### src/rtl/dmem_pkg.sv
// Shared types and helpers for the synchronous data memory.
// Holds the FSM state encoding, a constant-time log2, and the request range/alignment check.
package dmem_pkg;

   typedef enum logic [0:0] {
      ST_CLEAR = 1'b0,
      ST_RUN   = 1'b1
   } state_t;

   function automatic int unsigned clog2(input int unsigned val);
      int unsigned res;
      res = 0;
      for (int unsigned i = 0; i < 32; i++) begin
         if ((64'd1 << i) < 64'(val)) res = i + 1;
      end
      return res;
   endfunction

   // Misaligned (nonzero byte offset) or beyond the last byte of the array.
   function automatic logic addr_err(input logic [63:0] addr,
                                     input int unsigned bytes,
                                     input int unsigned depth);
      logic [63:0] w_mask;
      logic [63:0] w_lim;
      w_mask = 64'(bytes) - 64'd1;
      w_lim  = 64'(bytes) * 64'(depth);
      return ((addr & w_mask) != 64'd0) || (addr >= w_lim);
   endfunction

endpackage

### src/rtl/dmem_array.sv
// Single-port word storage: synchronous read-before-write, byte-lane write enables.
// Deliberately has no reset so it maps onto a RAM macro.
module dmem_array #(
   parameter int unsigned DATA_W = 32,
   parameter int unsigned DEPTH  = 64,
   parameter int unsigned IDX_W  = 6
) (
   input  logic                  clk,
   input  logic                  we,
   input  logic [DATA_W/8-1:0]   be,
   input  logic [IDX_W-1:0]      idx,
   input  logic [DATA_W-1:0]     wdata,
   output logic [DATA_W-1:0]     rdata
);

   localparam int unsigned BYTES = DATA_W / 8;

   logic [DATA_W-1:0] r_mem [DEPTH];

   always_ff @(posedge clk) begin
      rdata <= r_mem[idx];
      if (we) begin
         for (int b = 0; b < int'(BYTES); b++) begin
            if (be[b]) r_mem[idx][b*8 +: 8] <= wdata[b*8 +: 8];
         end
      end
   end

endmodule

### src/rtl/dmem_sync.sv
// Synchronous data memory with valid/ready request channel and one-cycle registered response.
// A clear sequence zeroes every word after reset or on clr before requests are served.
module dmem_sync
   import dmem_pkg::*;
#(
   parameter int unsigned DATA_W = 32,
   parameter int unsigned DEPTH  = 64,
   parameter int unsigned ADDR_W = 32
) (
   input  logic                  clk,
   input  logic                  rst,
   input  logic                  clr,
   input  logic                  req_valid,
   output logic                  req_ready,
   input  logic                  req_we,
   input  logic [ADDR_W-1:0]     req_addr,
   input  logic [DATA_W-1:0]     req_wdata,
   input  logic [DATA_W/8-1:0]   req_be,
   output logic                  resp_valid,
   output logic [DATA_W-1:0]     resp_rdata,
   output logic                  resp_err,
   output logic                  init_done
);

   localparam int unsigned BYTES = DATA_W / 8;
   localparam int unsigned OFF_W = clog2(BYTES);
   localparam int unsigned IDX_W = clog2(DEPTH);

   state_t               r_state;
   state_t               w_state_nx;
   logic [IDX_W-1:0]     r_cnt;
   logic [IDX_W-1:0]     w_cnt_nx;
   logic                 r_init_done;
   logic                 w_init_nx;
   logic                 r_resp_valid;
   logic                 r_resp_err;
   logic                 r_rd_ok;
   logic                 w_resp_valid_nx;
   logic                 w_resp_err_nx;
   logic                 w_rd_ok_nx;

   logic                 w_acc;
   logic                 w_err;
   logic [IDX_W-1:0]     w_req_idx;

   logic                 w_mem_we;
   logic [BYTES-1:0]     w_mem_be;
   logic [IDX_W-1:0]     w_mem_idx;
   logic [DATA_W-1:0]    w_mem_wdata;
   logic [DATA_W-1:0]    w_mem_rdata;

   assign req_ready = (r_state == ST_RUN) && !clr;
   assign w_acc     = req_valid && req_ready;
   assign w_err     = addr_err(64'(req_addr), BYTES, DEPTH);
   assign w_req_idx = req_addr[OFF_W +: IDX_W];

   always_ff @(posedge clk or negedge rst) begin
      if (!rst) begin
         r_state      <= ST_CLEAR;
         r_cnt        <= '0;
         r_init_done  <= 1'b0;
         r_resp_valid <= 1'b0;
         r_resp_err   <= 1'b0;
         r_rd_ok      <= 1'b0;
      end else begin
         r_state      <= w_state_nx;
         r_cnt        <= w_cnt_nx;
         r_init_done  <= w_init_nx;
         r_resp_valid <= w_resp_valid_nx;
         r_resp_err   <= w_resp_err_nx;
         r_rd_ok      <= w_rd_ok_nx;
      end
   end

   always_comb begin
      w_state_nx      = r_state;
      w_cnt_nx        = r_cnt;
      w_init_nx       = r_init_done;
      w_mem_we        = 1'b0;
      w_mem_be        = '0;
      w_mem_idx       = w_req_idx;
      w_mem_wdata     = req_wdata;
      w_resp_valid_nx = w_acc;
      w_resp_err_nx   = w_acc && w_err;
      w_rd_ok_nx      = w_acc && !req_we && !w_err;

      case (r_state)
         ST_CLEAR: begin
            w_mem_we    = 1'b1;
            w_mem_be    = '1;
            w_mem_idx   = r_cnt;
            w_mem_wdata = '0;
            w_cnt_nx    = r_cnt + IDX_W'(1);
            if (r_cnt == IDX_W'(DEPTH - 1)) begin
               w_state_nx = ST_RUN;
               w_init_nx  = 1'b1;
            end
         end
         ST_RUN: begin
            if (clr) begin
               w_state_nx = ST_CLEAR;
               w_cnt_nx   = '0;
               w_init_nx  = 1'b0;
            end else if (w_acc && req_we && !w_err) begin
               w_mem_we = 1'b1;
               w_mem_be = req_be;
            end
         end
         default: begin
            w_state_nx = ST_CLEAR;
            w_cnt_nx   = '0;
            w_init_nx  = 1'b0;
         end
      endcase
   end

   dmem_array #(
      .DATA_W (DATA_W),
      .DEPTH  (DEPTH),
      .IDX_W  (IDX_W)
   ) u_array (
      .clk   (clk),
      .we    (w_mem_we),
      .be    (w_mem_be),
      .idx   (w_mem_idx),
      .wdata (w_mem_wdata),
      .rdata (w_mem_rdata)
   );

   // RAM output is only exposed for a clean read; writes, errors and idle cycles show 0.
   assign resp_rdata = w_mem_rdata & {DATA_W{r_rd_ok}};
   assign resp_valid = r_resp_valid;
   assign resp_err   = r_resp_err;
   assign init_done  = r_init_done;

endmodule

### config.mk
export PLATFORM = asap7
export DESIGN_NAME = dmem_sync
export DESIGN_NICKNAME = d
export VERILOG_FILES = /design/src/rtl/dmem_pkg.sv /design/src/rtl/dmem_array.sv /design/src/rtl/dmem_sync.sv
export SDC_FILE = /design/constraint.sdc
export NUM_CORES = 2
export LEC_CHECK = 0
export BUFFER_PORTS_ARGS = -buffer_cell BUFx3_ASAP7_75t_R
export CAP_MARGIN = 30
export CORE_AREA = 1 1 53.3 53.5
export CORNER = TC
export CTS_CLUSTER_DIAMETER = 8
export DETAILED_ROUTE_END_ITERATION = 7
export DIE_AREA = 0 0 54.3 54.5
export HOLD_SLACK_MARGIN = 15.0
export PLACE_DENSITY_LB_ADDON = 0.2
export SYNTH_ARGS = -nofsm -noshare
export SYNTH_HDL_FRONTEND = slang
export SYNTH_SLANG_ARGS = --single-unit
### constraint.sdc
# times in ps, capacitances in fF
create_clock -name clk -period 800 [get_ports clk]
set_input_delay 160 -clock clk [delete_from_list [all_inputs] [get_ports clk]]
set_output_delay 160 -clock clk [all_outputs]
set_load 2 [all_outputs]
# [Word level (Yosys, flattened, before mapping)]
# Memories as Yosys holds them, arrays and structs flattened. A register that Yosys moved wholly into a read port is not among the register bits.
# Cells that the tools add are included.
[word_totals] in_bits=73 word_cells=55 memories=1 ramBits=2048 output_inout_bits=36 reg_bits=11
[mem_list] name="u_array.r_mem" depth=64 word_bits=32 read_ports=1 rd_clocked_by_memory_dff=1 write_ports=1 line_no="dmem_array.sv:18" source="logic [DATA_W-1:0] r_mem [DEPTH];"
[classes] n_addsub=1 n_bitwise=2 magnitude_cmp=1 eq_ne=3 n_reduce_logical=13 n_mux=28
[op_table] op="nonzero test 64 bit" n=1
[op_table] op="AND 32 bit" n=1
[op_table] op=">= comparator 32 x 9 -> 1 bit (second input constant)" n=1
[op_table] op="two-way mux 32 bit" n=1
[op_table] op="two-way mux 1 bit" n=18
[op_table] op="two-way mux 6 bit" n=2
[op_table] op="case mux 6 bit (2 select lines)" n=1
[op_table] op="two-way mux 4 bit" n=2
[op_table] op="case mux 4 bit (2 select lines)" n=1
[op_table] op="logical AND 1 bit" n=7
[op_table] op="adder 6 x 1 -> 6 bit (second input constant)" n=1
[op_table] op="equality test 6 bit (second input constant)" n=1
[op_table] op="case mux 1 bit (2 select lines)" n=3
[op_table] op="inequality test 2 bit (second input constant)" n=2
[op_table] op="zero test 1 bit" n=3
[op_table] op="AND reduction 2 bit" n=1
[op_table] op="logical OR 1 bit" n=1
[op_table] op="inverter 1 bit" n=1

# [Depth between registers and ports, before layout]
[logic_depth] word_depth=11 ltp_mapped=11 ltp_nobuf=7

# [By module]
# A second synthesis with hierarchy kept.
[unflattened] cells_unflattened=9834 area_unflattened_um2=1363.799
[modules_own_cells] module="dmem_array" area_per_inst_um2=1347.513 instances=1 cells_per_inst=9681
[modules_own_cells] module="dmem_sync" area_per_inst_um2=16.286 instances=1 cells_per_inst=153

# [Worst setup path before layout]
# OpenSTA, ideal clock, no wires.
[synth_path] path_type="input to register" start="in req_addr[21]" end="mem u_array.r_mem[49][16]" stages=9 required_ps=779.7 t_arrival_ps=432.0 slack_ps=347.7 setup_ps=20.3 path_cell_list="OR4x1 > NOR3x1 > AND5x2 > AND2x4 > BUFx6f > BUFx3 > BUFx3 > AND3x1 > AO221x2"
[synth_via] elab_chain_len=10 word_cells_on_any_way=13 classes_between="1 x order compare; 9 x mux; 3 x reduce/logical"
[synth_rtl] element="start, declared" line_no="dmem_sync.sv:16" source="input logic [ADDR_W-1:0] req_addr,"
[synth_rtl] element=">= comparator 32 x 9 -> 1 bit (*)" line_no="dmem_pkg.sv:27" source="return ((addr & w_mask) != 64'd0) || (addr >= w_lim);"
[synth_rtl] element="logical OR 1 bit (*)" line_no="dmem_pkg.sv:27"
[synth_rtl] element="zero test 1 bit (*)" line_no="dmem_sync.sv:104" source="end else if (w_acc && req_we && !w_err) begin"
[synth_rtl] element="logical AND 1 bit (*)" line_no="dmem_sync.sv:104"
[synth_rtl] element="two-way mux 4 bit" line_no="dmem_sync.sv:104"
[synth_rtl] element="two-way mux 4 bit" line_no="dmem_sync.sv:100" source="if (clr) begin"
[synth_rtl] element="case mux 4 bit (2 select lines)" line_no="dmem_sync.sv:87" source="case (r_state)"
[synth_rtl] element="two-way mux 1 bit" line_no="dmem_array.sv:24" source="if (be[b]) r_mem[idx][b*8 +: 8] <= wdata[b*8 +: 8];"
[synth_rtl] element="two-way mux 1 bit (*)" line_no="dmem_array.sv:22" source="if (we) begin"
[synth_rtl] element="two-way mux 1 bit (implied by the code) (*)" line_no="dmem_array.sv:24"
[synth_rtl] element="end, declared" line_no="dmem_array.sv:18"
# Mark *: on every way between the ends. The rest lies on a longest branch, timed or not.

# [Worst setup path after layout]
[layout_path] start="reg r_state" end="mem u_array.r_mem[42][0]"
[layout_via] elab_chain_len=10 word_cells_on_any_way=16 classes_between="11 x mux; 1 x bitwise; 4 x reduce/logical"
[layout_rtl] element="start, declared" line_no="dmem_sync.sv:29" source="state_t r_state;"
[layout_rtl] element="start signal, assigned" line_no="dmem_sync.sv:66" source="r_state <= w_state_nx;"
[layout_rtl] element="logical AND 1 bit" line_no="dmem_sync.sv:52" source="assign req_ready = (r_state == ST_RUN) && !clr;"
[layout_rtl] element="logical AND 1 bit" line_no="dmem_sync.sv:53" source="assign w_acc = req_valid && req_ready;"
[layout_rtl] element="logical AND 1 bit (2 in series)" line_no="dmem_sync.sv:104"
[layout_rtl] element="two-way mux 4 bit" line_no="dmem_sync.sv:104"
[layout_rtl] element="two-way mux 4 bit" line_no="dmem_sync.sv:100"
[layout_rtl] element="case mux 4 bit (2 select lines)" line_no="dmem_sync.sv:87"
[layout_rtl] element="two-way mux 1 bit" line_no="dmem_array.sv:24"
[layout_rtl] element="two-way mux 1 bit" line_no="dmem_array.sv:22"
[layout_rtl] element="two-way mux 1 bit (implied by the code)" line_no="dmem_array.sv:24"
# Parallel ways exist; a longest one is shown, timed or not.

==> results.yml <==
status:
  violations: "slew limit"
  status: "finished with violations"
detailed_routing:
  vias: 134000
  routed_wirelength_mm: 50.8
  drc: 0
  m4WireLength_mm: 9.68
  post_drt_wl_per_cell_um: 3.89
  drtPass1Iterations: 6
  wl_m3_mm: 24.2
  drt_iter0_drc: 5100
  wl_m2_mm: 15.1
  postRouteAntennaNets: 0
  routed_via_density: 10.3
timing:
  clock-skew-final_ps: 11.4
  setup_violations: 0
  drv_slew: 216
  worst_slack_ps: 111
  relSlewSlack: -0.230
  min_period_ps: 689
  rsz0062_at_grt: "no"
  worst_pin_slew_ps: 394
  max_freq_mhz: 1450
  hold_violations: 0
  period_share: 0.862
  fin_tns_setup_ps: 0
setup_path:
  r2r_setup_slack_ps: 111
  path_depth: 8
  critPathTopFamily: "buffers and inverters"
  path_class: "flip-flop to flip-flop"
  crit_required_ps: 903
  end_kind: "flip-flop"
  rr_endpoint: "u_array.r_mem[42][0]"
  startpoint: "r_state"
  crit_chain: "BUFx10, BUFx24, BUFx10, BUFx3, BUFx24, OR3x1, OAI21x1, AO21x1"
  critPathArrivalTime_ps: 792
  crit_path_start_kind: "flip-flop"
  critPathMaxStageDelay_ps: 103
  crit_fanout: 118
  worstSetupEndpoint: "u_array.r_mem[42][0]"
  cp.buffers_inverters: 5
  r2r-start: "r_state"
  crit_slowest_cell: "DFFASRHQNx1"
  rr_worst_depth: 8
die:
  ios: 109
  num_rows: 194
  coreArea_sq_um: 2740
  die_w_um: 54.3
  start_util: 0.605
  die-area_sq_um: 2960
  die_h_um: 54.5
finish:
  multi_input_comb_area_sq_um: 893
  regArea_sq_um: 611
  antennaDiodeCount: 0
  fin_nets: 12500
  drive_gt1_frac: 0.131
  synthToLayoutAreaGrowth_pct: 2.41
  nFillCells: 13500
place:
  port_buffers: 108
  place.gp.congestion: 0.637
  pre_cts_ws_ps: 173
  dp_hpwl_mm: 31.0
job:
  drv_cap: 0
power:
  p_per_area_nw_per_um2: 7990
  leakagePower_nw: 1600
  ir_drop_v: 0.00429
clock_tree:
  cts.path.max_buffers: 4
  cts.sinks: 2091
  ctsHoldBuffers: 0
  cts_resized: 0
  cts-htree-levels: 4
  clkLatencyLatePin_ps: 122
  cts_buffers: 141
  cts_setup_buffers: 0
  clock-root-buffer: "BUFx16f"
  clk_pin_slew_ps: 16
  cts_tree: "done"
synthesis:
  synth_area_per_cell_sq_um: 0.125
  yosysSeqAreaShare: 0.369
  synth_top_area_cell: "DFFHQNx1"
  synth-seq-cells: 2091
  async_flop_share: 0.00526
  syn_inst: 13200
  yosysMostFrequentCell: "DFFHQNx1"
  yosys-top-cells-count: "2080 x DFFHQNx1, 2012 x AO21x1, 1370 x AND3x1, 1299 x BUFx2, 1039 x INVx1"
  ys.flop_type: "DFFHQNx1"
  ys_types: 38
  ys_top_cells_by_area: "DFFHQNx1 37%, AO21x1 11%, AND3x1 7.2%"
  synth_area_sq_um: 1660
  ys_warn_count: 1
  synth_top_area_share: 0.366
grt:
  overflow: 0
  grt_pass1_wl_mm: 71.7
  grt_start_max_net_pins: 193
  grt_pass1_vias: 114000
  grt_usage: 0.195
min_path:
  hold_class: "input pin to async pin"
==> stage by stage <==
step | utilization | hold slack [ps] | std cells | cell area [sq um] | power [W]
detailed placement | 0.588 | 56.0 | 12800 | 1610 | 0.0102
global route | 0.619 | 22.2 | 13100 | 1700 | 0.0138
floorplan | - | 54.2 | 13300 | 1660 | 0.00928
finish | 0.619 | 33.6 | 13100 | 1700 | 0.0136
CTS | 0.619 | 15.6 | 13100 | 1690 | 0.0134
global placement | 0.587 | 55.1 | 12800 | 1610 | 0.0101
==> logic make-up after synthesis <==
kind of cell,count (synthesis),share of synthesized area
other cells,1,0.0000264
simple gates,3942,0.213
compound gates,4731,0.326
xor+xnor,2,0.000194
flops,2091,0.369
buf+inv,2474,0.0922
==> per-layer routing <==
metal  vias up  share of wire  GRT usage
M2       72800           0.30      0.433
M6          11        0.00073  0.0000206
M3       14200           0.48      0.393
M4        1296           0.19     0.0845
M7           -        0.00057   0.000335
M1       45800              -          -
M5          52          0.035     0.0416
==> how the worst min path moves through the flow <==
stage | startpoint | to | slack (ps) | cells after the start
after global routing | rst | resp_err | 22 | 1
after global placement | u_array.r_mem[5][28] | u_array.r_mem[5][28] | 55 | 1
after floorplan | u_array.r_mem[5][0] | u_array.r_mem[5][0] | 54 | 1
after CTS | rst | resp_err | 16 | 1
after detailed placement | u_array.r_mem[5][8] | u_array.r_mem[5][8] | 56 | 1
final | rst | resp_err | 34 | 1
==> placed cells by master (no fill, tap or decap), types with 149 or more instances in the layout <==
master,count
AO21x1,2011
NOR2x1,868
OA22x2,517
OR3x1,1016
AO22x1,207
AO221x1,708
AND4x1,256
OAI22x1,160
BUFx3,326
AND3x1,1370
OR2x2,285
INVx1,1039
DFFHQNx1,2080
OAI21x1,1003
BUFx24,149
==> area by class of cell <==
| type | count | area share |
|---|---|---|
| Clock buffer | 183 | 0.0408 |
| Clock inverter | 65 | 0.00823 |
| Inverter | 1040 | 0.0269 |
| Multi-Input combinational cell | 8675 | 0.526 |
| Sequential cell | 2091 | 0.360 |
| Tap cell | 584 | 0.0100 |
| Tie cell | 11 | 0.000284 |
| Timing Repair Buffer | 418 | 0.0274 |
==> flip-flops by register name, summed over array words and instances (netlist names) <==
register	count
resp_valid	1
r_cnt	6
u_array.r_mem	2048
init_done	1
r_rd_ok	1
u_array.rdata	32
r_state	1
resp_err	1
==> power by group <==
| group | switching [W] | internal [W] | total (W) |
|---|---|---|---|
| Combinational | 0.00266 | 0.00223 | 0.00489 |
| Clock | 0.00132 | 0.00201 | 0.00332 |
| Sequential | 0.000757 | 0.00458 | 0.00534 |
| Total | 0.00474 | 0.00882 | 0.0136 |
Note: power is estimated with default switching activity, not from simulation.
